<file path="src/rtl/histogram_decompressor.sv">
// Regenerates a stream of {a,b} bit-pairs from a four-bin histogram, one pair per
// valid/ready transfer, grouped in bin order 00, 01, 10, 11.
module histogram_decompressor #(
  parameter int unsigned STREAM_LENGTH = 128,
  parameter int unsigned COUNTER_WIDTH = $clog2(STREAM_LENGTH + 1)
) (
  input  logic                     clk,
  input  logic                     rst,
  input  logic                     start,
  input  logic [COUNTER_WIDTH-1:0] count_00,
  input  logic [COUNTER_WIDTH-1:0] count_01,
  input  logic [COUNTER_WIDTH-1:0] count_10,
  input  logic [COUNTER_WIDTH-1:0] count_11,
  input  logic                     ready_in,
  output logic                     valid_out,
  output logic                     stream_a,
  output logic                     stream_b,
  output logic                     busy,
  output logic                     done,
  output logic                     err
);

  localparam int unsigned SUM_W  = COUNTER_WIDTH + 2;
  localparam int unsigned EMIT_W = $clog2(STREAM_LENGTH + 1);

  typedef enum logic [1:0] {IDLE, LOAD, EMIT, DONE} state_t;

  state_t                          state_q, state_d;
  logic [3:0][COUNTER_WIDTH-1:0]   rem_q, rem_d;
  logic [1:0]                      bin_q, bin_d;
  logic [EMIT_W-1:0]               emitted_q, emitted_d;
  logic                            err_d;
  logic [SUM_W-1:0]                sum;
  logic                            sum_ok;
  logic                            xfer;
  logic [1:0]                      first_bin, next_bin;
  logic                            first_hit, next_hit;

  assign sum = SUM_W'(count_00) + SUM_W'(count_01) + SUM_W'(count_10) + SUM_W'(count_11);
  assign sum_ok = (32'(sum) == STREAM_LENGTH);
  assign xfer = valid_out && ready_in;

  // Lowest nonzero bin overall, and lowest nonzero bin above the current one.
  always_comb begin
    first_bin = 2'd0;
    first_hit = 1'b0;
    next_bin  = bin_q;
    next_hit  = 1'b0;
    for (int i = 0; i < 4; i++) begin
      if (!first_hit && rem_q[i] != '0) begin
        first_bin = 2'(i);
        first_hit = 1'b1;
      end
      if (!next_hit && i > int'(bin_q) && rem_q[i] != '0) begin
        next_bin = 2'(i);
        next_hit = 1'b1;
      end
    end
  end

  always_comb begin
    state_d   = state_q;
    rem_d     = rem_q;
    bin_d     = bin_q;
    emitted_d = emitted_q;
    err_d     = 1'b0;
    case (state_q)
      IDLE: begin
        if (start) begin
          if (sum_ok) begin
            rem_d   = {count_11, count_10, count_01, count_00};
            state_d = LOAD;
          end else begin
            err_d = 1'b1;
          end
        end
      end
      LOAD: begin
        bin_d     = first_bin;
        emitted_d = '0;
        state_d   = EMIT;
      end
      EMIT: begin
        if (xfer) begin
          if (rem_q[bin_q] != '0) begin
            rem_d[bin_q] = rem_q[bin_q] - COUNTER_WIDTH'(1);
          end
          if (emitted_q != EMIT_W'(STREAM_LENGTH)) begin
            emitted_d = emitted_q + EMIT_W'(1);
          end
          // Bin drained: move to the next populated bin on the same edge.
          if (rem_q[bin_q] == COUNTER_WIDTH'(1)) begin
            bin_d = next_bin;
          end
          if (emitted_q == EMIT_W'(STREAM_LENGTH - 1)) begin
            state_d = DONE;
          end
        end
      end
      DONE: begin
        state_d = IDLE;
      end
      default: begin
        state_d = IDLE;
      end
    endcase
  end

  // State, datapath and registered outputs, all derived from the next state.
  always_ff @(posedge clk or posedge rst) begin
    if (rst) begin
      state_q   <= IDLE;
      rem_q     <= '0;
      bin_q     <= '0;
      emitted_q <= '0;
      valid_out <= 1'b0;
      stream_a  <= 1'b0;
      stream_b  <= 1'b0;
      busy      <= 1'b0;
      done      <= 1'b0;
      err       <= 1'b0;
    end else begin
      state_q   <= state_d;
      rem_q     <= rem_d;
      bin_q     <= bin_d;
      emitted_q <= emitted_d;
      valid_out <= (state_d == EMIT);
      stream_a  <= (state_d == EMIT) && bin_d[1];
      stream_b  <= (state_d == EMIT) && bin_d[0];
      busy      <= (state_d != IDLE);
      done      <= (state_d == DONE);
      err       <= err_d;
    end
  end

endmodule

</file>
<file path="config.mk">
export PLATFORM = asap7
export DESIGN_NAME = histogram_decompressor
export DESIGN_NICKNAME = d
export VERILOG_FILES = /design/src/rtl/histogram_decompressor.sv
export SDC_FILE = /design/constraint.sdc
export NUM_CORES = 1
export LEC_CHECK = 0
export BUFFER_PORTS_ARGS = -buffer_cell BUFx3_ASAP7_75t_R
export CAP_MARGIN = 25
export CORE_MARGIN = 0.75
export CORE_UTILIZATION = 58
export CORNER = BC
export CTS_CLUSTER_SIZE = 25
export DETAILED_ROUTE_END_ITERATION = 6
export GPL_TIMING_DRIVEN = 0
export HOLD_SLACK_MARGIN = 5.0
export PLACE_DENSITY = 0.83
export SYNTH_ARGS = -nofsm -noshare
export SYNTH_HDL_FRONTEND = slang
export SYNTH_SLANG_ARGS = --single-unit
export TNS_END_PERCENT = 50
</file>
<file path="constraint.sdc">
# times in ps, capacitances in fF
create_clock -name clk -period 630 [get_ports clk]
set_input_delay 63 -clock clk [delete_from_list [all_inputs] [get_ports clk]]
set_output_delay 63 -clock clk [all_outputs]
set_load 0.5 [all_outputs]
</file>
======== Word level (Yosys, flattened, before mapping) ========
Index checks and enable logic that the tools add are counted.
operators by class
  add/subtract/negate cells ............... 5
  magnitude comparators ................... 5
  equality and inequality tests ........... 14
  multiplexer cells ....................... 35
  reductions and logical operators ........ 28
operators with widths
  operator             number
  $mux 32              4
  $pmux 32 s2          1
  $reduce_bool 8->1    5
  $bwmux 32            1
  $mux 8               4
  $mux 2               11
  $bmux 8 s2           1
  $demux 8 s2          1
  $pmux 8 s2           1
  $logic_and 1x1->1    12
  $add 10x8->10        1
  $add 9x8->10         1
  $eq 10x8->1 const B  1
  $ne 2x2->1 const B   5
  $add 8x8->9          1
  $mux 1               9
  $add 8x1->8 const B  1
  $eq 2x2->1 const B   4
  $eq 8x1->1 const B   1
  $eq 8x7->1 const B   1
  $ne 8x8->1 const B   1
  $pmux 2 s4           1
  $sub 8x1->8 const B  1
  $reduce_bool 2->1    3
  other kinds (10)     15
storage, ports and cells
  flip-flop bits (word level) ............. 50
  input port bits ......................... 36
  output and inout port bits .............. 6
  word-level logic and storage cells ...... 100

======== Depth between registers and ports, before layout ========
Gate-level depths: netlist of the first run.
  word-level depth ........................ 15
  gate-level depth with buffers ........... 16
  mapped depth without buffers ............ 15

======== Worst setup path after synthesis of the first run ========
OpenSTA, ideal clock, no wires.
  kind .................................... input to register
  start ................................... input count_00[1]
  end ..................................... register rem_q[22] in the netlist's numbering
  setup time .............................. 14.7 ps
  arrival time ............................ 405.0 ps
  required time ........................... 615.3 ps
  path slack .............................. 210.4 ps
  stages on the path ...................... 13
  path buffers ............................ 1
  path through ............................ FAx1 FAx1 NAND3x1 INVx1 FAx1 MAJx2 MAJx2 XOR2x2 AND5x1 AND5x2 OA21x2 BUFx3 OA22x2
on the way
  cells in the longest elaborated chain, start to end .. 6
RTL lines
  what                        RTL line  source
  start: declaration          10        input logic [COUNTER_WIDTH-1:0] count_00,
  $add 8x8->9                 39        assign sum = SUM_W'(count_00) + SUM_W'(count_01) + SUM_W'(count_10) + SUM_W'(count_11);
  $add 9x8->10                39
  $add 10x8->10               39
  $eq 10x8->1                 40        assign sum_ok = (32'(sum) == STREAM_LENGTH);
  $ne 2x2->1 (no line)        -
  $reduce_and 5->1 (no line)  -
  end signal: assignment      124       rem_q <= rem_d;
  end: declaration            29        logic [3:0][COUNTER_WIDTH-1:0] rem_q, rem_d;
Every way passes these cells.
A chain may end at the register's enable or synchronous reset.

======== Worst setup path after layout of the first run ========
  start ................................... input count_00[1]
  end ..................................... register rem_q[24] in the netlist's numbering
Same word-level chain as after synthesis.

==> results.json, run 1 <==
{
  "tritoncts": "done",
  "htreeDepth": 2,
  "worst_pin_slew_ps": 126,
  "grt_pass1_vias": 4084,
  "synth_cells": 415,
  "critPathMostFrequentCell": "FAx1",
  "ant_nets": 0,
  "setup_viol": 0,
  "critPathLaunchType": "primary input",
  "grt_usage_pct": 11.6,
  "first_iter_violations": 89,
  "cts_hold_buf": 0,
  "syn_area_sq_um": 57.4,
  "path_max_fanout": 10,
  "grt_pass1_wl_microns": 1980,
  "cp_num_buf_inv": 3,
  "pre_cts_slack_ps": 164,
  "die_h_microns": 11.5,
  "clk_path_buf_depth": 2,
  "area_delta_synth_final_pct": 15.4,
  "cp_data_arrival_time_ps": 452,
  "critPathCaptureType": "register",
  "period_minus_slack_ps": 423,
  "insertion_delay_ps": 45,
  "dieArea_sq_um": 131,
  "overflow": 0,
  "wl_per_cell_microns": 2.10,
  "leakage_nw": 37.4,
  "cap_violations": 0,
  "drive_above_1_share_pct": 32.4,
  "dr_wl_m4_microns": 137,
  "initial_utilization_pct": 59.5,
  "critPathKind": "primary input to register",
  "path_delay_family": "adder cells",
  "drt-pass1-iter-count": 4,
  "seq_area_frac_synth_pct": 33.0,
  "outcome": "completed",
  "p_total_mw": 0.634,
  "rows": 36,
  "die_w_microns": 11.5,
  "cts_resized": 0,
  "via_count": 4328,
  "crit_required_ps": 658,
  "yosysUniqueCellTypes": 36,
  "io_pins": 42,
  "yosys_warnings": 1,
  "fin_crit_sh_pct": 67.2,
  "cts-root-buf": "BUFx2",
  "fin_ws_ps": 207,
  "slew_headroom_pct": 60.6,
  "numCtsBuffers": 5,
  "vdd_ir_drop_max_mv": 2.78,
  "avgSynthCellArea_sq_um": 0.138,
  "reg2reg_slack_ps": 334,
  "clkTransAtPathRegs_ps": 37,
  "routed_via_density": 7.37,
  "powerDensity_nw_per_um2": 9570,
  "dp_hpwl_microns": 1030,
  "drt-m2-wl_microns": 398,
  "wl_m3_microns": 662,
  "core_sq_um": 96.6,
  "rsz0062_at_grt": "false",
  "routed_wl_microns": 1230,
  "max_freq_mhz": 2360,
  "final_nets": 566,
  "cts_sinks": 50,
  "portBuffers": 41,
  "slew_viol_final": 0,
  "cp_slowest_cell": "FAx1",
  "hold_path_class": "primary input to register",
  "drc_errors": 0,
  "grt_max_degree": 22,
  "hold_slack_ps": 28.2,
  "fin_tns_setup_ps": 0,
  "ys_ff_latch": 50,
  "final_core_util_pct": 68.6,
  "post-cts-setup-buffers": 0,
  "crit_chain": "BUFx3 -> FAx1 -> FAx1 -> NAND3x1 -> INVx1 -> FAx1 -> MAJx2 -> MAJx2 -> XOR2x2 -> AND5x1 -> AND5x2 -> OAI21x1 -> BUFx3 -> OAI22x1",
  "diodes": 0,
  "critPathMaxStageDelay_ps": 62,
  "hold_viol": 0,
  "place.gp.congestion": 0.618,
  "fin_skew_ps": 6.29
}
==> report_power, final <==
group          total, mW  internal [mW]  leakage, nW  switching [mW]
clock             0.0568         0.0142        0.397          0.0426
combinational      0.373          0.172         31.1           0.201
sequential         0.204          0.161         5.83          0.0432
==> cells in the mapped netlist <==
| cell | number | share of area [%] |
|---|---|---|
| NAND2x1 | 26 | 4.0 |
| BUFx2 | 15 | 1.9 |
| FAx1 | 16 | 5.7 |
| OR2x2 | 11 | 1.7 |
| DFFASRHQNx1 | 50 | 33 |
| NAND3x1 | 1 | 0.28 |
| NOR2x1 | 14 | 2.1 |
| BUFx12f | 1 | 0.46 |
| OAI22x1 | 28 | 7.1 |
| AOI21x1 | 6 | 1.2 |
| OA211x2 | 19 | 3.9 |
| AOI211x1 | 1 | 0.30 |
| OA21x2 | 12 | 2.1 |
| INVx2 | 1 | 0.10 |
| OR4x1 | 12 | 2.1 |
| AO22x1 | 1 | 0.23 |
| AND3x1 | 9 | 1.4 |
| AOI22x1 | 24 | 6.1 |
| AND2x2 | 14 | 2.1 |
| BUFx3 | 6 | 0.91 |
| OR3x1 | 11 | 1.7 |
| BUFx6f | 3 | 0.76 |
| OAI21x1 | 8 | 1.6 |
| AND4x1 | 11 | 2.0 |
| AND5x2 | 1 | 0.51 |
| MAJx2 | 6 | 1.4 |
| OR5x1 | 2 | 0.41 |
| OA22x2 | 4 | 1.0 |
| INVx1 | 63 | 4.8 |
| AO32x1 | 2 | 0.41 |
| XOR2x2 | 8 | 2.2 |
| AO21x1 | 9 | 1.4 |
| AO211x2 | 1 | 0.41 |
| TIEHIx1 | 1 | 0.076 |
| AND5x1 | 4 | 0.81 |
| XNOR2x2 | 14 | 3.9 |
==> worst paths after layout <==
kind                                       start               endpoint  cells past startpoint
hold / removal                       count_10[7]  rem_q[23]$_DFFE_PP0P_                      3
min in group asynchronous                    rst  rem_q[22]$_DFFE_PP0P_                      2
max in group asynchronous                    rst   rem_q[1]$_DFFE_PP0P_                      3
hold reg to reg            rem_q[20]$_DFFE_PP0P_  rem_q[20]$_DFFE_PP0P_                      1
setup / recovery                     count_00[1]  rem_q[24]$_DFFE_PP0P_                     14
setup reg to reg              bin_q[1]$_DFF_PP0_   rem_q[1]$_DFFE_PP0P_                     10
==> logic make-up (layout without fill, tap and decap cells) <==
group | count (synthesis) | in the layout | share of synthesized area, %
flops | 50 | 50 | 33.0
xor+xnor | 22 | 22 | 6.14
other cells | 1 | 50 | 0.0761
buf+inv | 89 | 140 | 8.93
compound gates | 115 | 115 | 25.8
simple gates | 116 | 116 | 19.0
fa+ha+maj | 22 | 22 | 7.06
==> registers in the layout, indices dropped and copies added, names as in the netlist <==
register,count
state_q,2
stream_b,1
stream_a,1
emitted_q,8
valid_out,1
bin_q,2
err,1
rem_q,32
busy,1
done,1
==> area by class of cell <==
type                    instances  area (sq um)
plain buffers                  25          2.32
clock buffers                   5         0.365
clock inverters                 3         0.248
fillers                       488          30.3
inverters                      64          2.81
multi-input cells             275          33.3
flip-flops and latches         50          19.0
well taps                      72          2.10
tie cells                      50          2.19
repair buffers                 43          3.99
==> stage by stage <==
stage | cell area [sq um] | instances
2_1_floorplan | 59.6 | 464
3_3_place_gp | 65.3 | 577
3_5_place_dp | 65.7 | 579
4_1_cts | 66.3 | 587
5_1_grt | 66.3 | 587
6_report | 66.3 | 587
==> cells in the final DEF, fill, tap and decap left out <==
cell / Yosys / routed
AND2x2: 14 / 14
AND3x1: 9 / 9
AND4x1: 11 / 11
AND5x1: 4 / 4
AND5x2: 1 / 1
AO211x2: 1 / 1
AO21x1: 9 / 9
AO22x1: 1 / 1
AO32x1: 2 / 2
AOI211x1: 1 / 1
AOI21x1: 6 / 6
AOI22x1: 24 / 24
BUFx12f: 1 / 2
BUFx2: 15 / 20
BUFx3: 6 / 47
BUFx6f: 3 / 4
DFFASRHQNx1: 50 / 50
FAx1: 16 / 16
INVx1: 63 / 63
INVx2: 1 / 1
INVx3: 0 / 1
INVx4: 0 / 2
MAJx2: 6 / 6
NAND2x1: 26 / 26
NAND3x1: 1 / 1
NOR2x1: 14 / 14
OA211x2: 19 / 19
OA21x2: 12 / 12
OA22x2: 4 / 4
OAI21x1: 8 / 8
OAI22x1: 28 / 28
OR2x2: 11 / 11
OR3x1: 11 / 11
OR4x1: 12 / 12
OR5x1: 2 / 2
TIEHIx1: 1 / 50
XNOR2x2: 14 / 14
XOR2x2: 8 / 8
==> routing by layer <==
layer  up-vias  part of all wire [%]  GRT usage (%)
M7           -                     0              0
M6           0                     0              0
M5           0                   2.5           2.59
M4          43                    11           1.68
M3         334                    54           26.1
M2        2390                    32           25.5
M1        1561                     -              -
==> worst reg2reg max path: cells and delay by family, from the launching register on <==
kind,cells,stage delay (ps)
compound gates,4,92
buf+inv,4,71
simple gates,2,70
flops,1,48
No activity file was read; power rests on OpenSTA's default activity.
==> run 2, diff against run 1 <==
ABC_AREA = 1   (was not set)
CORE_UTILIZATION = 55   (was 58)
PLACE_DENSITY = 0.82   (was 0.83)
clock period = 350 ps   (was 630 ps; I/O delays follow)
==> run 2 against run 1 <==
Total power increased to 2.6 times the previous value. Sequential share of layout area shrank 5.6 points. The run now ends with negative setup slack unresolved. Combinational power grew to 3.2 times the previous value. Design area up 24%. Critical path depth grew 5. Highest routed layer unchanged.
==> results.json, run 2 <==
{
  "portBuffers": 41,
  "ant_nets": 0,
  "cts_hold_buf": 0,
  "yosysUniqueCellTypes": 39,
  "synth_ff_type": "DFFASRHQNx1",
  "synth_top_area_share_pct": 27.1,
  "hold_path_class": "primary input to asynchronous set/reset pin",
  "largest-register": "rem_q",
  "tritoncts": "done",
  "drive_above_1_share_pct": 23.4,
  "setup_viol": 32,
  "seq_area_sq_um": 19.0,
  "wl_per_cell_microns": 1.81,
  "post-synth-top-area-cell": "DFFASRHQNx1",
  "outcome": "finished with violations",
  "vdd_ir_drop_max_mv": 9.07,
  "drt-pass1-iter-count": 4,
  "hold_slack_ps": 7.91,
  "period_minus_slack_ps": 358,
  "cp_data_arrival_time_ps": 390,
  "place.gp.congestion": 0.639,
  "io_pins": 42,
  "slew_headroom_pct": 67.6,
  "drc_errors": 0,
  "final_nets": 738,
  "leakage_nw": 45.9,
  "grt_pass1_vias": 4905,
  "clk_path_buf_depth": 2,
  "dieArea_sq_um": 163,
  "final_common_cell": "INVx1",
  "syn_area_sq_um": 69.9,
  "grt_usage_pct": 10.9,
  "fin_skew_ps": 3.86,
  "die_w_microns": 12.8,
  "htreeDepth": 2,
  "violations": "negative setup slack",
  "die_h_microns": 12.8,
  "area_delta_synth_final_pct": 17.9,
  "reg.largest.list": "rem_q: 32 flops, emitted_q: 8 flops",
  "diodes": 0,
  "synth_area_leaders": "DFFASRHQNx1 27%, NOR2x1 13%, AOI21x1 8.5%",
  "hold_viol": 0,
  "multi_input_area_sq_um": 45.5,
  "initial_utilization_pct": 56.2,
  "cts_sinks": 50,
  "rows": 41,
  "critPathCaptureType": "register",
  "final_cell_mix": "107 x INVx1, 87 x NOR2x1, 52 x NAND2x1",
  "ys_ff_latch": 50,
  "routed_via_density": 6.66,
  "pre_cts_slack_ps": -109,
  "critPathLaunchType": "primary input",
  "insertion_delay_ps": 45,
  "overflow": 0,
  "grt_pass1_wl_microns": 2310,
  "routed_wl_microns": 1390,
  "path_max_fanout": 8,
  "cap_violations": 0,
  "powerDensity_nw_per_um2": 19800,
  "fin_crit_sh_pct": 102,
  "first_iter_violations": 54,
  "worst_pin_slew_ps": 104,
  "fill_cells": 645,
  "fin_ws_ps": -7.84,
  "numCtsBuffers": 5,
  "rsz0062_at_grt": "true",
  "yosys_warnings": 1,
  "cts-root-buf": "BUFx4",
  "clkTransAtPathRegs_ps": 21,
  "synthTopCellsByCount": "108 x INVx1, 101 x NOR2x1, 52 x NAND2x1, 51 x AOI21x1, 50 x DFFASRHQNx1",
  "seq_area_frac_synth_pct": 27.1,
  "via_count": 5122,
  "dp_hpwl_microns": 1170,
  "slew_viol_final": 0,
  "grt_max_degree": 24,
  "avgSynthCellArea_sq_um": 0.122,
  "crit_required_ps": 382,
  "synth_cells": 572,
  "core_sq_um": 124,
  "largest_register_ffs": 32,
  "synth_most_common_cell": "INVx1",
  "synthArstFlopShare_pct": 100,
  "critPathKind": "primary input to register",
  "max_freq_mhz": 2790
}
run 2: logic make-up (layout without fill, tap and decap cells):
logic type | after synthesis | after routing | share of synthesized area [%]
and+or+nand+nor | 224 | 224 | 31.3
AOI/OAI and AO/OA | 135 | 135 | 23.2
buffers and inverters | 125 | 191 | 8.85
DFF | 50 | 50 | 27.1
xor gates and xnor gates | 20 | 20 | 4.59
adders and majority gates | 17 | 17 | 4.86
other | 1 | 50 | 0.0626
run 2: layout make-up:
type / instances / area share (%)
plain buffers: 14 / 1.58
clock buffers: 7 / 1.04
clock inverters: 1 / 0.124
inverters: 111 / 6.07
multi-input cells: 396 / 55.2
flip-flops and latches: 50 / 23.0
well taps: 82 / 2.90
tie cells: 50 / 2.66
repair buffers: 58 / 7.36
run 2: stage by stage:
| step | instance area, sq um | power [mW] | cells | util (%) | setup TNS, ps |
|---|---|---|---|---|---|
| 2_1_floorplan | 72.0 | 1.34 | 621 | - | -1948 |
| 3_5_place_dp | 78.5 | 1.46 | 746 | 63.1 | -3663 |
| 4_1_cts | 81.8 | 1.62 | 766 | 65.8 | -116 |
| 6_report | 82.4 | 1.63 | 769 | 66.2 | -163 |
| 3_3_place_gp | 78.0 | 1.44 | 744 | 62.7 | -3571 |
| 5_1_grt | 82.4 | 1.69 | 769 | 66.2 | -487 |
run 2: report_power, final:
part           switching (mW)  total [mW]  internal, mW
clock network          0.0705       0.133        0.0624
registers              0.0424       0.320         0.277
logic                   0.728        1.18         0.450
run 2: final timing paths:
path / start / end / slack (ps) / cells after the start
max: count_01[1] / rem_q[20]$_DFFE_PP0P_ / -8 / 19
min: rst / stream_b$_DFF_PP0_ / 8 / 2
max reg2reg: bin_q[0]$_DFF_PP0_ / rem_q[20]$_DFFE_PP0P_ / 47 / 13
min reg2reg: bin_q[1]$_DFF_PP0_ / bin_q[1]$_DFF_PP0_ / 52 / 2
max in group asynchronous: rst / rem_q[12]$_DFFE_PP0P_ / 279 / 3
min in group clk: start / err$_DFF_PP0_ / 15 / 3
run 2: timing repair:
| action | CTS | global route |
|---|---|---|
| cloned | 0 | 0 |
| pin swaps | 13 | 4 |
| endpoints found under the setup margin | 35 | 32 |
| resized for setup | 23 | 5 |
| setup buffers | 12 | 3 |
run 2: metal layers:
metal	routed length, microns	global-route usage [%]
M2	467	24.8
M4	147	2.12
M5	42	2.45
M7	0	0
M6	0	0
M3	736	23.4
run 2: critical path, cell delays in order:
cell and delay [ps]:
BUFx12f 10, FAx1 45, FAx1 59, INVx1 18, NOR2x1 17, FAx1 19
BUFx3 24, INVx3 8, XOR2x2 24, NOR2x1 9, NAND3x1 12, NOR2x1 11
NAND3x1 12, OAI21x1 10, BUFx6f 17, NAND3x2 11, BUFx6f 20, NOR2x1 11
NOR2x1 8
==> run 3, diff against run 2 <==
ABC_AREA = 0   (was 1)
==> run 3 against run 2 <==
The run still ends with negative setup slack unresolved. Maximum frequency fell by 6.4%. Clock power decreased by 26%. Register-to-register slack better by 7 ps. Sequential share of layout area is 3.7 points higher. Non-clock buffer count increased by 36. Routed wire length shrank 7.2%. Largest power group unchanged.
==> results.json, run 3 (same netlist as run 1, synthesis figures left out) <==
{
  "hold_viol": 0,
  "drt-pass1-iter-count": 4,
  "critPathLaunchType": "primary input",
  "slew_viol_final": 0,
  "fin_crit_sh_pct": 109,
  "portBuffers": 41,
  "leakage_nw": 42.8,
  "slew_headroom_pct": 60.6,
  "final_cell_mix": "63 x INVx1, 51 x BUFx2, 50 x DFFASRHQNx1, 50 x TIEHIx1, 47 x BUFx3",
  "rows": 37,
  "drc_errors": 0,
  "core_sq_um": 102,
  "area_delta_synth_final_pct": 23.6,
  "wl_per_cell_microns": 2.06,
  "violations": "negative setup slack",
  "fill_cells": 517,
  "first_iter_violations": 126,
  "fin_area_sq_um": 71.0,
  "final_nets": 606,
  "final_common_cell": "INVx1",
  "grt_pass1_vias": 4250,
  "cap_violations": 0,
  "period_minus_slack_ps": 382,
  "critPathMaxStageDelay_ps": 60,
  "holdCritStartpoint": "count_00[0]",
  "place_area_sq_um": 65.9,
  "final_cells": 629,
  "via_count": 4588,
  "cts_sinks": 50,
  "path_max_fanout": 6,
  "pre_cts_slack_ps": -90.5,
  "initial_utilization_pct": 56.3,
  "clkTransAtPathRegs_ps": 33,
  "dieArea_sq_um": 137,
  "cp_slowest_cell": "FAx1",
  "grt_pass1_wl_microns": 2060,
  "largest_register_ffs": 32,
  "fin_ws_ps": -32.5,
  "numCtsBuffers": 5,
  "hold_path_class": "primary input to register",
  "p_total_mw": 1.18,
  "r2r_start": "bin_q[1]$_DFF_PP0_",
  "overflow": 0,
  "drive_above_1_share_pct": 37.5,
  "die_w_microns": 11.7,
  "outcome": "finished with violations",
  "grt_max_degree": 20,
  "tritoncts": "done",
  "setup_viol": 34,
  "reg2reg_slack_ps": 54,
  "vdd_ir_drop_max_mv": 7.56,
  "critPathMostFrequentCell": "FAx1",
  "max_freq_mhz": 2610,
  "grt_usage_pct": 11.8,
  "crit_end": "rem_q[1]$_DFFE_PP0P_",
  "critPathCaptureType": "register",
  "clk_path_buf_depth": 2,
  "r2r_end": "rem_q[22]$_DFFE_PP0P_",
  "crit_chain": "BUFx12f -> FAx1 -> FAx1 -> NAND3x1 -> INVx1 -> FAx1 -> BUFx3 -> XNOR2x2 -> XNOR2x2 -> AND5x2 -> AND5x2 -> OAI21x1 -> BUFx6f -> BUFx12f -> OAI22x1",
  "dp.cells": 581,
  "cts-root-buf": "BUFx2",
  "hold_slack_ps": 13.1,
  "routed_wl_microns": 1290,
  "die_h_microns": 11.7,
  "powerDensity_nw_per_um2": 16600,
  "largest-register": "rem_q",
  "io_pins": 42,
  "reg2reg_depth": 11,
  "rsz0062_at_grt": "true",
  "ant_nets": 0,
  "htreeDepth": 2,
  "crit_path_start": "count_01[1]",
  "critPathKind": "primary input to register",
  "worst_pin_slew_ps": 126,
  "cp_data_arrival_time_ps": 410,
  "place.gp.congestion": 0.592,
  "reg.largest.list": "rem_q: 32 flops, emitted_q: 8 flops",
  "insertion_delay_ps": 44,
  "crit_required_ps": 378,
  "diodes": 0,
  "routed_via_density": 7.29,
  "fin_skew_ps": 4.75,
  "dp_hpwl_microns": 1000
}
==> run 3: changes by cell type in the layout (fill, tap and decap cells not counted), moves of 17 or more <==
cell / change
AOI21x1: -45
AOI22x1: +17
BUFx2: +44
INVx1: -44
NAND2x1: -26
NOR2x1: -73
NOR2x2: -19
OA211x2: +19
OAI21x1: -28
OAI22x1: +24
==> run 3: critical path: cells and delay by family <==
family / cells / cell delay, ps
compound gates: 2 / 25
xor+xnor: 2 / 46
fa+ha+maj: 3 / 129
buf+inv: 5 / 78
simple gates: 3 / 90
==> run 3: cell type report <==
| cell class | count | area, sq um | area share [%] |
|---|---|---|---|
| Buffer | 25 | 2.97 | 4.19 |
| Clock buffer | 7 | 0.510 | 0.719 |
| Clock inverter | 1 | 0.0729 | 0.103 |
| Inverter | 64 | 2.81 | 3.96 |
| Multi-Input combinational cell | 275 | 33.5 | 47.2 |
| Sequential cell | 50 | 19.0 | 26.7 |
| Tap cell | 74 | 2.16 | 3.04 |
| Tie cell | 50 | 2.19 | 3.08 |
| Timing Repair Buffer | 83 | 7.81 | 11.0 |
==> run 3: how the worst min path moves through the flow <==
stage	endpoint	depth (start not counted)	slack (ps)
6_report	rem_q[0]$_DFFE_PP0P_	4	13
5_1_grt	rem_q[17]$_DFFE_PP0P_	4	11
4_1_cts	rem_q[10]$_DFFE_PP0P_	3	5
3_5_place_dp	rem_q[28]$_DFFE_PP0P_	1	41
3_3_place_gp	rem_q[23]$_DFFE_PP0P_	1	41
2_1_floorplan	rem_q[15]$_DFFE_PP0P_	2	37
==> run 3: routing by layer <==
layer,track usage [%],part of all wire (%),wire (microns),up-vias
M4,2.29,13,169,47
M2,27.6,32,418,2527
M1,-,-,-,1641
M7,0,0,0,-
M3,24.6,52,666,373
M5,3.05,2.9,38,0
M6,0,0,0,0
==> run 3: report_power, final <==
part	switching, mW	internal (mW)	total, mW
sequential	0.0753	0.290	0.365
combinational	0.378	0.338	0.716
clock	0.0695	0.0284	0.0979
==> run 3: repair_timing <==
action	CTS	global route
hold buffers	24	5
pin swaps	31	6
gates resized for setup	26	0
endpoints found under the hold margin	24	5
setup endpoints to repair	34	34
setup buffers	7	1
gates cloned	3	0
==> run 3: per-stage QoR <==
step           TNS (ps)  util (%)
2_1_floorplan     -1295         -
3_3_place_gp      -2770      64.2
3_5_place_dp      -2985      64.6
4_1_cts            -860      69.2
5_1_grt           -1283      69.6
6_report           -935      69.6
